[config.mk]
export PLATFORM = ihp-sg13g2
export DESIGN_NAME = instenc_loader
export DESIGN_NICKNAME = d
export VERILOG_FILES = /design/src/rtl/legv8_pkg.sv /design/src/rtl/instenc_loader_instenc.sv /design/src/rtl/instenc_loader.sv
export SDC_FILE = /design/constraint.sdc
export NUM_CORES = 1
export LEC_CHECK = 0
export BUFFER_PORTS_ARGS = -buffer_cell sg13g2_buf_4
export CAP_MARGIN = 20
export CORE_MARGIN = 20
export CORE_UTILIZATION = 35
export CTS_BUF_LIST = sg13g2_buf_16
export DETAILED_ROUTE_END_ITERATION = 8
export GPL_TIMING_DRIVEN = 0
export PLACE_DENSITY_LB_ADDON = 0.15
export SLEW_MARGIN = 20
export SYNTH_ARGS = -nofsm -noshare
export SYNTH_HDL_FRONTEND = slang
export SYNTH_HIERARCHICAL = 1
export SYNTH_SLANG_ARGS = --single-unit
[constraint.sdc]
create_clock -name clk -period 1.9 [get_ports clk]
set_clock_uncertainty 0.15 [all_clocks]
set_input_delay 0.19 -clock clk [delete_from_list [all_inputs] [get_ports clk]]
set_output_delay 0.19 -clock clk [all_outputs]
set_load 0.1 [all_outputs]
[src/rtl/legv8_pkg.sv]
// Shared LEGv8 encoding constants, mnemonic codes and loader FSM states.
package legv8_pkg;

    typedef enum logic [3:0] {
        M_LDUR = 4'd0,
        M_STUR = 4'd1,
        M_CBZ  = 4'd2,
        M_ADD  = 4'd3,
        M_SUB  = 4'd4,
        M_AND  = 4'd5,
        M_ORR  = 4'd6,
        M_B    = 4'd7,
        M_BR   = 4'd8
    } mnem_t;

    localparam logic [10:0] OP_LDUR = 11'b11111000010;
    localparam logic [10:0] OP_STUR = 11'b11111000000;
    localparam logic [10:0] OP_ADD  = 11'b10001011000;
    localparam logic [10:0] OP_SUB  = 11'b11001011000;
    localparam logic [10:0] OP_AND  = 11'b10001010000;
    localparam logic [10:0] OP_ORR  = 11'b10101010000;
    localparam logic [10:0] OP_BR   = 11'b11010110000;
    localparam logic [7:0]  OP_CBZ  = 8'b10110100;
    localparam logic [5:0]  OP_B    = 6'b000101;

    localparam logic [31:0] NOP_WORD = 32'h8B1F03FF;

    localparam int D_IMM_MIN  = -256;
    localparam int D_IMM_MAX  = 255;
    localparam int CB_IMM_MIN = -(1 << 18);
    localparam int CB_IMM_MAX = (1 << 18) - 1;

    typedef enum logic [1:0] {
        S_IDLE,
        S_LOAD,
        S_FILL,
        S_DONE
    } state_t;

endpackage

[src/rtl/instenc_loader_instenc.sv]
// Combinational LEGv8 encoder: symbolic fields to a 32-bit word plus reject flags.
module instenc
    import legv8_pkg::*;
(
    input  logic [3:0]  mnem_i,
    input  logic [4:0]  rd_i,
    input  logic [4:0]  rn_i,
    input  logic [4:0]  rm_i,
    input  logic [25:0] imm_i,
    output logic [31:0] word_o,
    output logic        illegal_o,
    output logic        range_err_o
);

    logic signed [31:0] simm;
    assign simm = {{6{imm_i[25]}}, imm_i};

    always_comb begin
        word_o      = '0;
        illegal_o   = 1'b0;
        range_err_o = 1'b0;
        case (mnem_i)
            M_LDUR: begin
                word_o      = {OP_LDUR, imm_i[8:0], 2'b00, rn_i, rd_i};
                range_err_o = (simm < D_IMM_MIN) || (simm > D_IMM_MAX);
            end
            M_STUR: begin
                word_o      = {OP_STUR, imm_i[8:0], 2'b00, rn_i, rd_i};
                range_err_o = (simm < D_IMM_MIN) || (simm > D_IMM_MAX);
            end
            M_CBZ: begin
                word_o      = {OP_CBZ, imm_i[18:0], rd_i};
                range_err_o = (simm < CB_IMM_MIN) || (simm > CB_IMM_MAX);
            end
            M_ADD:   word_o = {OP_ADD, rm_i, 6'b0, rn_i, rd_i};
            M_SUB:   word_o = {OP_SUB, rm_i, 6'b0, rn_i, rd_i};
            M_AND:   word_o = {OP_AND, rm_i, 6'b0, rn_i, rd_i};
            M_ORR:   word_o = {OP_ORR, rm_i, 6'b0, rn_i, rd_i};
            M_B:     word_o = {OP_B, imm_i};
            M_BR:    word_o = {OP_BR, 5'b0, 6'b0, rn_i, 5'b0};
            default: illegal_o = 1'b1;
        endcase
    end

endmodule

[src/rtl/instenc_loader.sv]
// Streams symbolic instructions into imem as LEGv8 words, then pads the tail with NOPs.
module instenc_loader
    import legv8_pkg::*;
#(
    parameter int N_WORDS = 64,
    parameter int AW      = $clog2(N_WORDS)
) (
    input  logic          clk,
    input  logic          reset_n,
    input  logic          start,
    input  logic          in_valid,
    output logic          in_ready,
    input  logic [3:0]    in_mnem,
    input  logic [4:0]    in_rd,
    input  logic [4:0]    in_rn,
    input  logic [4:0]    in_rm,
    input  logic [25:0]   in_imm,
    input  logic          in_last,
    output logic          imem_we,
    output logic [AW-1:0] imem_addr,
    output logic [31:0]   imem_wdata,
    output logic          busy,
    output logic          done,
    output logic          err_illegal,
    output logic          err_range,
    output logic [AW:0]   count
);

    localparam logic [AW:0] NW = (AW+1)'(N_WORDS);

    state_t        state_q, state_d;
    logic [AW:0]   ptr_q, ptr_d, nptr;
    logic [AW:0]   count_q, count_d;
    logic          we_q, we_d;
    logic [AW-1:0] addr_q, addr_d;
    logic [31:0]   wdata_q, wdata_d;
    logic          ill_q, ill_d, rng_q, rng_d;
    logic          busy_q, done_q;
    logic [31:0]   enc_word;
    logic          enc_ill, enc_rng, hs;

    instenc u_enc (
        .mnem_i      (in_mnem),
        .rd_i        (in_rd),
        .rn_i        (in_rn),
        .rm_i        (in_rm),
        .imm_i       (in_imm),
        .word_o      (enc_word),
        .illegal_o   (enc_ill),
        .range_err_o (enc_rng)
    );

    assign in_ready = (state_q == S_LOAD) && !start && (ptr_q < NW);
    assign hs       = in_valid && in_ready;

    always_comb begin
        state_d = state_q;
        ptr_d   = ptr_q;
        count_d = count_q;
        we_d    = 1'b0;
        addr_d  = addr_q;
        wdata_d = wdata_q;
        ill_d   = ill_q;
        rng_d   = rng_q;
        nptr    = ptr_q;
        // start overrides everything, including an in-progress pad sweep
        if (start) begin
            state_d = S_LOAD;
            ptr_d   = '0;
            count_d = '0;
            ill_d   = 1'b0;
            rng_d   = 1'b0;
        end else begin
            case (state_q)
                S_LOAD: begin
                    if (hs) begin
                        if (enc_ill) begin
                            ill_d = 1'b1;
                        end else if (enc_rng) begin
                            rng_d = 1'b1;
                        end else begin
                            we_d    = 1'b1;
                            addr_d  = ptr_q[AW-1:0];
                            wdata_d = enc_word;
                            nptr    = ptr_q + 1'b1;
                            count_d = nptr;
                        end
                        ptr_d = nptr;
                        if (in_last)
                            state_d = (nptr < NW) ? S_FILL : S_DONE;
                        else if (nptr == NW)
                            state_d = S_DONE;
                    end else if (ptr_q == NW) begin
                        state_d = S_DONE;
                    end
                end
                S_FILL: begin
                    // stay in FILL while the last pad write is presented so done lags it by one
                    if (ptr_q < NW) begin
                        we_d    = 1'b1;
                        addr_d  = ptr_q[AW-1:0];
                        wdata_d = NOP_WORD;
                        ptr_d   = ptr_q + 1'b1;
                    end else begin
                        state_d = S_DONE;
                    end
                end
                default: ;
            endcase
        end
    end

    always_ff @(posedge clk) begin
        if (!reset_n) begin
            state_q <= S_IDLE;
            ptr_q   <= '0;
            count_q <= '0;
            we_q    <= 1'b0;
            addr_q  <= '0;
            wdata_q <= '0;
            ill_q   <= 1'b0;
            rng_q   <= 1'b0;
            busy_q  <= 1'b0;
            done_q  <= 1'b0;
        end else begin
            state_q <= state_d;
            ptr_q   <= ptr_d;
            count_q <= count_d;
            we_q    <= we_d;
            addr_q  <= addr_d;
            wdata_q <= wdata_d;
            ill_q   <= ill_d;
            rng_q   <= rng_d;
            busy_q  <= (state_d == S_LOAD) || (state_d == S_FILL);
            done_q  <= (state_d == S_DONE);
        end
    end

    assign imem_we     = we_q;
    assign imem_addr   = addr_q;
    assign imem_wdata  = wdata_q;
    assign busy        = busy_q;
    assign done        = done_q;
    assign err_illegal = ill_q;
    assign err_range   = rng_q;
    assign count       = count_q;

endmodule

==> flow_metrics.tcl, run 1 <==
set metrics [dict create \
    rr_startpoint "ptr_q[0]$_SDFFE_PP0P_" \
    start_kind "primary input" \
    hp-class "primary input to register" \
    path_max_fanout 8 \
    worst_pin_slew_ns 0.306 \
    synth.area.top_cells "dfrbpq_1, nor3_1, nand2_1" \
    dr_wl_metal4_microns 661 \
    clockBufferDepth 2 \
    htree_levels 4 \
    taps 0 \
    cellLeakagePower_nw 552 \
    synth_top_area_share_pct 47.1 \
    fillers 1001 \
    min_to "count[4]$_SDFFE_PP0P_" \
    whs_ns 0.0511 \
    num_antenna_cells 0 \
    area_growth_pct 47.6 \
    final_net_count 678 \
    hold_path_depth 3 \
    clk_pin_slew_ns 0.02 \
    grt.metal4_usage_pct 0.0929 \
    grt_usage_pct 7.69 \
    worstSetupPathType "primary input to register" \
    drtPass1Iterations 5 \
    status "finished with violations" \
    fin_crit_sh_pct 94.1 \
    initial_core_util_pct 36.2 \
    drcViolationCount 0 \
    end_kind "register" \
    die_h_microns 172 \
    required_ns 1.83 \
    fin_crit_ns 1.79 \
    max-slew-margin-rel_pct 87.8 \
    cts_root_buf "buf_16" \
    fin_util_pct 53.4 \
    drv_slew 0 \
    hold_violations 0 \
    grt_pass1_vias 3757 \
    drive_gt1_share_pct 22.7 \
    finalSetupViolCount 0 \
    num_io_pins 101 \
    wl_metal3_microns 7100 \
    clock_latency_ns 0.21 \
    final_cells 631 \
    power.total_w 0.00382 \
    synth_cells 422 \
    die_area_sq_um 29700 \
    synth_cell_types 30 \
    core_sq_um 17000 \
    metal2_usage_pct 19.4 \
    grt_overflow 0 \
    drv_fanout 1 \
    setup_ws_ns 0.111 \
    ys_seq_area_share_pct 47.1 \
    ir_drop_mv 8.07 \
    ys_seq_elements 59 \
    busiest_layer "Metal2" \
    via_per_inst 5.58 \
    syn_area_sq_um 6140 \
    seq_area_sq_um 2890 \
    r2r_setup_slack_ns 0.31 \
    rsz0062_at_grt "no" \
    grt_max_degree 17 \
    wl_metal2_microns 8410 \
    multi_input_area_sq_um 2870 \
    r2r-end "busy$_SDFF_PN0_" \
    violations "fanout limit" \
    cap_violations 0 \
    num_rows 34 \
    routed_wl_microns 16200 \
    rr_worst_depth 8 \
    grt_pass1_wl_microns 24900 \
    cts_made_buffers 17 \
    avgSynthCellArea_sq_um 14.5 \
    avgRoutedWirePerCell_microns 25.7 \
    via_count 3521 \
    fp.dieW_microns 172 \
    hold_start "reset_n" \
    yosysWarnings 4 \
    antenna_found_initial 0 \
    drtIter0Drc 221 \
    synth_top_area_cell "dfrbpq_1" \
    final_antenna_net_count 0 \
    cp.arrival_ns 1.71 \
    cts_tree "built" \
    dp_cells 608 \
    metal3_usage_pct 12.1 \
    max_freq_mhz 559 \
    cts.sinks 59 \
    pre_cts_ws_ns -0.376 \
    place.gp.congestion 0.511 \
    power_density_nw_per_um2 421 \
    port_buffers 100 \
    dp_hpwl_microns 13400 \
]
-- state kept, by name, summed over array words and instances, names as in the netlist --
name and flops:
state_q 2, err_range 1, done 1, ptr_q 7, imem_wdata 32, count 7, imem_addr 6, err_illegal 1
imem_we 1, busy 1
-- layout by cell type, fill, tap and decap left out --
cell type	instances
a22oi_1	16
nor4_2	1
a21oi_2	1
or3_1	1
nand2_1	56
nor3_1	45
nor3_2	2
o21ai_1	18
nor2_1	45
nand3_1	19
nand3b_1	3
inv_1	26
and2_1	11
xnor2_1	9
nor2b_1	10
a21oi_1	36
xor2_1	5
dfrbpq_1	59
or2_1	2
buf_16	17
buf_4	103
nor4_1	6
buf_8	3
and3_2	1
nand4_1	7
a21o_1	2
nand2b_1	7
tiehi	59
nor2_2	3
a221oi_1	5
nor2b_2	1
buf_2	11
buf_1	41
-- routing by layer --
metal   share of wire [%]  vias to the layer above
Metal2                 52                     1567
Metal4                4.1                        3
Metal3                 44                      104
Metal1                  -                     1847
Metal5               0.18                        -
-- report_power, final --
| group | switching [W] | internal, W |
|---|---|---|
| combinational | 0.000199 | 0.000122 |
| clock | 0.000483 | 0.00130 |
| sequential | 0.00000739 | 0.00171 |
| total | 0.000690 | 0.00313 |
-- through the flow --
stage	TNS, ns	area, sq um
global placement	-2.48	8010
CTS	0	9020
global route	0	9060
detailed placement	-10.28	8220
floorplan	0	6560
finish	0	9060
-- final cells by class --
class | count | share of cell area (%)
tie | 59 | 4.72
clock buffer | 17 | 8.51
sequential | 59 | 31.9
buffer | 29 | 3.14
inverter | 21 | 1.26
clock inverter | 5 | 0.300
multi-input combinational | 312 | 31.7
timing repair buffer | 129 | 18.5
-- synth_stat cells --
master,n
dfrbpq_1,59
nand2_1,56
nor2_1,46
nor3_1,46
a21oi_1,37
inv_1,21
nand3_1,19
buf_1,18
o21ai_1,18
a22oi_1,16
and2_1,11
nor2b_1,10
xnor2_1,9
nand2b_1,7
nand4_1,7
nor4_1,7
buf_2,6
a221oi_1,5
xor2_1,5
buf_8,3
nand3b_1,3
a21o_1,2
buf_4,2
nor2_2,2
or2_1,2
and3_2,1
nor2b_2,1
nor3_2,1
or3_1,1
tiehi,1
-- worst max-delay path, cell delays in order --
cell     delay, ns
buf_4         0.07
buf_2         0.09
buf_2         0.13
nor3_2        0.07
buf_4         0.08
nand3_1       0.04
o21ai_1       0.10
nor2_2        0.08
nand3_1       0.13
a21oi_2       0.11
buf_2         0.10
buf_2         0.11
buf_2         0.12
buf_2         0.14
nor2_1        0.06
nor3_1        0.10
-- cell families after synthesis --
family	synth area share, %
AO/OA/AOI/OAI	12.6
AND/OR/NAND/NOR	30.4
flip-flops	47.1
XOR/XNOR	3.31
buffers and inverters	6.50
other	0.118
-- worst max path at each step --
stage               slack [ns]  startpoint                          end  cells after the start
finish                    0.11  in_mnem[1]   imem_wdata[9]$_SDFFE_PN0P_                     16
CTS                       0.02  in_mnem[1]   imem_wdata[1]$_SDFFE_PN0P_                     16
detailed placement       -0.38  in_mnem[1]   imem_wdata[9]$_SDFFE_PN0P_                     16
floorplan                 0.28  in_mnem[1]  imem_wdata[29]$_SDFFE_PN0P_                     12
global placement         -0.14  in_mnem[1]   imem_wdata[2]$_SDFFE_PN0P_                     13
global route            0.0006  in_mnem[1]   imem_wdata[1]$_SDFFE_PN0P_                     16
-- repair_timing --
action / 4_1_cts / 5_1_grt
endpoints found under the setup margin: 17 / 40
setup buffers: 0 / 1
gates resized for setup: 4 / 7
pin swaps: 0 / 1
hold buffers: 0 / 0
Note: power is estimated with default switching activity, not from simulation.
==> run 2, diff against run 1 <==
ABC_AREA = 1   (was not set)
==> flow_metrics.tcl, run 2 <==
set metrics [dict create \
    status "finished with violations" \
    violations "fanout limit" \
    clock_latency_ns 0.21 \
    power_density_nw_per_um2 425 \
    dp_hpwl_microns 13200 \
    via_count 3477 \
    die_area_sq_um 29900 \
    port_buffers 99 \
    final_net_count 698 \
    end_kind "register" \
    htree_levels 4 \
    required_ns 1.84 \
    rsz0062_at_grt "no" \
    dpl-instance-area_sq_um 8200 \
    whs_ns 0.0782 \
    clk_pin_slew_ns 0.02 \
    cts_root_buf "buf_16" \
    cap_violations 0 \
    final_cells 651 \
    synth_top_area_cell "dfrbpq_1" \
    synth_top_flop_cell "dfrbpq_1" \
    initial_core_util_pct 36.3 \
    drv_fanout 1 \
    clockBufferDepth 2 \
    layout_commonest_cell "buf_4" \
    start_kind "primary input" \
    final_cell_mix "buf_4, nand2_1, nor2_1, dfrbpq_1, tiehi" \
    max-slew-margin-rel_pct 91.6 \
    die_h_microns 173 \
    fin_setup_tns_ns 0 \
    cts_made_buffers 17 \
    cp.arrival_ns 1.71 \
    ys_seq_elements 59 \
    drtIter0Drc 151 \
    hold_path_depth 4 \
    fin_crit_ns 1.76 \
    yosys-top-cells-count "nand2_1, nor2_1, dfrbpq_1, o21ai_1, inv_1" \
    cts_tree "built" \
    crit_start "in_mnem[2]" \
    area_growth_pct 46.1 \
    yosysMostFrequentCell "nand2_1" \
    antenna_found_initial 0 \
    hold_start "start" \
    routed_wl_microns 15600 \
    hp-class "primary input to register" \
    grt_pass1_vias 3612 \
    ir_drop_mv 10.1 \
    drtPass1Iterations 5 \
    min_to "done$_SDFF_PN0_" \
    path_max_fanout 8 \
    largest_register_ffs 32 \
    taps 0 \
    place.gp.congestion 0.515 \
    synth.area.top_cells "dfrbpq_1, nand2_1, nor2_1" \
    syn_area_sq_um 6180 \
    max_freq_mhz 567 \
    finalSetupViolCount 0 \
    worst_pin_slew_ns 0.210 \
    worstSetupPathType "primary input to register" \
    synth_top_area_share_pct 46.8 \
    num_io_pins 101 \
    num_rows 34 \
    avgSynthCellArea_sq_um 13.7 \
    dp_cells 628 \
    drive_gt1_share_pct 24.3 \
    core_sq_um 17000 \
    fp.dieW_microns 173 \
    r2r-end "imem_wdata[27]$_SDFFE_PN0P_" \
    grt_usage_pct 7.34 \
    synth_cell_types 28 \
    drv_slew 0 \
    grt_max_degree 17 \
    grt_pass1_wl_microns 24700 \
    fin_crit_sh_pct 92.9 \
    rr_worst_depth 9 \
    hold_violations 0 \
    rr_startpoint "state_q[1]$_SDFF_PN0_" \
    cts.sinks 59 \
    cellLeakagePower_nw 562 \
    cts_setup_buffers 0 \
    avgRoutedWirePerCell_microns 23.9 \
    num_antenna_cells 0 \
    r2r_setup_slack_ns 0.30 \
    grt_overflow 0 \
    final_antenna_net_count 0 \
    yosysWarnings 4 \
    synth_cells 451 \
    final_area_sq_um 9030 \
    drcViolationCount 0 \
    via_per_inst 5.34 \
    ys_seq_area_share_pct 46.8 \
]
-- run 2: where the power goes --
part           internal, W  total [W]  switching (W)
registers          0.00172    0.00173      0.0000107
logic             0.000121   0.000345       0.000224
clock network      0.00129    0.00177       0.000470
total              0.00314    0.00384       0.000704
-- run 2: stage by stage --
stage	util (%)	total power (W)	setup slack [ns]
after floorplan	-	0.00194	-0.0472
after global placement	47.3	0.00208	-0.00200
after detailed placement	48.2	0.00208	-0.304
after CTS	53.0	0.00386	0.0146
after global routing	53.0	0.00395	0.00732
final	53.0	0.00384	0.136
-- run 2: layer usage --
layer	routed length [microns]	vias up	track usage, %
Metal1	-	1869	-
Metal3	6800	86	11.2
Metal5	0	-	0
Metal4	472	0	0
Metal2	8310	1522	19.1
-- run 2: worst max-delay path, cell delays in order --
cell and delay (ns):
buf_4 0.06, nor2_2 0.12, nand2_2 0.14, inv_4 0.05, buf_2 0.13, nand3_1 0.12, nand2_2 0.08, nor2_2 0.07
nor3_1 0.10, nor2_1 0.07, nand2_2 0.10, inv_4 0.06, buf_2 0.09, buf_1 0.15, o21ai_1 0.12, nor2_1 0.05
-- run 2: layout make-up --
type,instances,area (sq um)
inverter,47,292
tie,59,428
clock inverter,5,27.2
clock buffer,17,771
timing repair buffer,120,1610
sequential,59,2890
fill,1010,7990
buffer,18,201
multi-input combinational,326,2810
-- run 2: worst max-delay path by stage --
stage / cells past startpoint / end / slack (ns)
finish: 16 / imem_wdata[25]$_SDFFE_PN0P_ / 0.14
global route: 9 / count[6]$_SDFFE_PP0P_ / 0.007
CTS: 17 / ptr_q[1]$_SDFFE_PP0P_ / 0.01
detailed placement: 16 / imem_wdata[29]$_SDFFE_PN0P_ / -0.30
global placement: 12 / imem_wdata[27]$_SDFFE_PN0P_ / -0.002
floorplan: 10 / ptr_q[1]$_SDFFE_PP0P_ / -0.05
-- run 2: cells by family after synthesis --
| kind of cell | count (synthesis) | share of synthesized area, % |
|---|---|---|
| other | 1 | 0.117 |
| XOR/XNOR | 3 | 0.704 |
| AO/OA/AOI/OAI | 97 | 14.6 |
| buffers and inverters | 65 | 7.75 |
| AND/OR/NAND/NOR | 226 | 30.1 |
| flip-flops | 59 | 46.8 |
-- run 2: what timing repair did --
action,CTS,global route
resized for setup,3,5
endpoints found under the setup margin,23,40
pin swaps,0,2
hold buffers,1,0
cloned,0,0
hold endpoints to repair,1,0
==> run 3, diff against run 2 <==
PLACE_DENSITY = 0.53   (was not set)
PLACE_DENSITY_LB_ADDON = not set   (was 0.15)
clock period = 2.1 ns   (was 1.9 ns; I/O delays follow)
==> flow_metrics.tcl, run 3 (synthesis gave the netlist of run 2 again) <==
set metrics [dict create \
    rsz0062_at_grt "no" \
    grt_pass1_vias 3752 \
    dp_hpwl_microns 13500 \
    cts_made_buffers 17 \
    htree_levels 4 \
    fin_crit_sh_pct 87.8 \
    drtIter0Drc 185 \
    via_per_inst 5.27 \
    num_antenna_cells 0 \
    final_net_count 697 \
    port_buffers 99 \
    worstSetupPathType "primary input to register" \
    dp_cells 628 \
    place.gp.congestion 0.527 \
    cts_tree "built" \
    grt_max_degree 17 \
    avgRoutedWirePerCell_microns 25.0 \
    required_ns 2.03 \
    num_io_pins 101 \
    grt_pass1_wl_microns 25400 \
    via_count 3425 \
    max-slew-margin-rel_pct 91.9 \
    cts_hold_buf 0 \
    hp-class "primary input to register" \
    core_sq_um 17000 \
    routed_wl_microns 16200 \
    fin_crit_ns 1.84 \
    cap_violations 0 \
    final_cells 650 \
    worst_pin_slew_ns 0.204 \
    layout_commonest_cell "buf_4" \
    cts_setup_buffers 0 \
    drv_fanout 1 \
    final_cell_mix "buf_4, nand2_1, nor2_1, dfrbpq_1, tiehi" \
    path_max_fanout 8 \
    area_growth_pct 45.4 \
    drtPass1Iterations 4 \
    antenna_found_initial 0 \
    drcViolationCount 0 \
    fp.dieW_microns 173 \
    finalSetupViolCount 0 \
    fillers 1032 \
    dr_wl_metal4_microns 233 \
    largest_register_ffs 32 \
    wl_metal2_microns 8820 \
    power_density_nw_per_um2 389 \
    num_rows 34 \
    start_kind "primary input" \
    drv_slew 0 \
    drive_gt1_share_pct 23.2 \
    status "finished with violations" \
    cts.sinks 59 \
    end_kind "register" \
    grt_usage_pct 7.54 \
    cellLeakagePower_nw 558 \
    ir_drop_mv 6.82 \
    clockBufferDepth 2 \
    cp.arrival_ns 1.78 \
    wl_metal3_microns 7180 \
    taps 0 \
    die_area_sq_um 29900 \
    initial_core_util_pct 36.3 \
    final_antenna_net_count 0 \
    hold_violations 0 \
    violations "fanout limit" \
    die_h_microns 173 \
    fin_setup_tns_ns 0 \
    clock_latency_ns 0.21 \
    cts_root_buf "buf_16" \
    max_freq_mhz 542 \
    grt_overflow 0 \
    highest_layer "Metal4" \
    clk_pin_slew_ns 0.02 \
]
## run 3: changes by cell type in the layout (fill, tap and decap cells not counted), sizes merged
cell	previous run	this run
dlygate4sd3	1	0
## run 3: metrics by stage
step | hold WS [ns] | total power [W] | cell area (sq um) | setup WS [ns] | util (%)
after floorplan | 0.164 | 0.00176 | 6600 | 0.147 | -
after global placement | 0.129 | 0.00188 | 8040 | 0.150 | 47.2
after detailed placement | 0.129 | 0.00189 | 8180 | -0.116 | 48.1
after CTS | 0.00588 | 0.00352 | 8980 | 0.0944 | 52.8
after global routing | 0.0135 | 0.00360 | 8990 | 0.0568 | 52.8
final | 0.0256 | 0.00350 | 8990 | 0.256 | 52.8
## run 3: what timing repair did
item                       CTS  global route
gates resized for setup      0             3
hold endpoints to repair     0             0
setup endpoints to repair    0            30
## run 3: where the power goes
| group | internal [W] | total (W) | switching [W] |
|---|---|---|---|
| clock | 0.00117 | 0.00162 | 0.000446 |
| sequential | 0.00156 | 0.00157 | 0.00000971 |
| combinational | 0.000108 | 0.000312 | 0.000204 |
## run 3: final cells by class
class	instances	area (sq um)	area share, %
sequential	59	2890	32.1
multi-input combinational	326	2810	31.2
timing repair buffer	119	1590	17.6
clock buffer	17	771	8.58
tie	59	428	4.76
inverter	47	292	3.25
buffer	18	187	2.08
clock inverter	5	27.2	0.303
## run 3: final timing paths
check | cells after the start | end | startpoint | slack [ns]
max reg2reg | 10 | imem_wdata[21]$_SDFFE_PN0P_ | state_q[1]$_SDFF_PN0_ | 0.46
max | 17 | ptr_q[1]$_SDFFE_PP0P_ | in_mnem[2] | 0.26
min reg2reg | 2 | count[3]$_SDFFE_PP0P_ | count[3]$_SDFFE_PP0P_ | 0.14
min | 3 | imem_addr[0]$_SDFFE_PN0P_ | reset_n | 0.03
## run 3: critical path, stage by stage
cell	delay (ns)
buf_4	0.06
nor2_2	0.12
nand2_2	0.13
inv_4	0.05
buf_2	0.12
nand3_1	0.11
nand2_1	0.12
nor2_2	0.09
inv_1	0.05
nor2_2	0.07
inv_4	0.04
buf_1	0.18
nand2_2	0.16
inv_4	0.08
nor2_2	0.05
and2_1	0.08
nor3_2	0.06
## run 3: metal layers
layer	vias to the layer above	global-route usage, %
Metal1	1871	-
Metal4	0	0
Metal2	1513	19.0
Metal5	-	0
Metal3	41	12.0
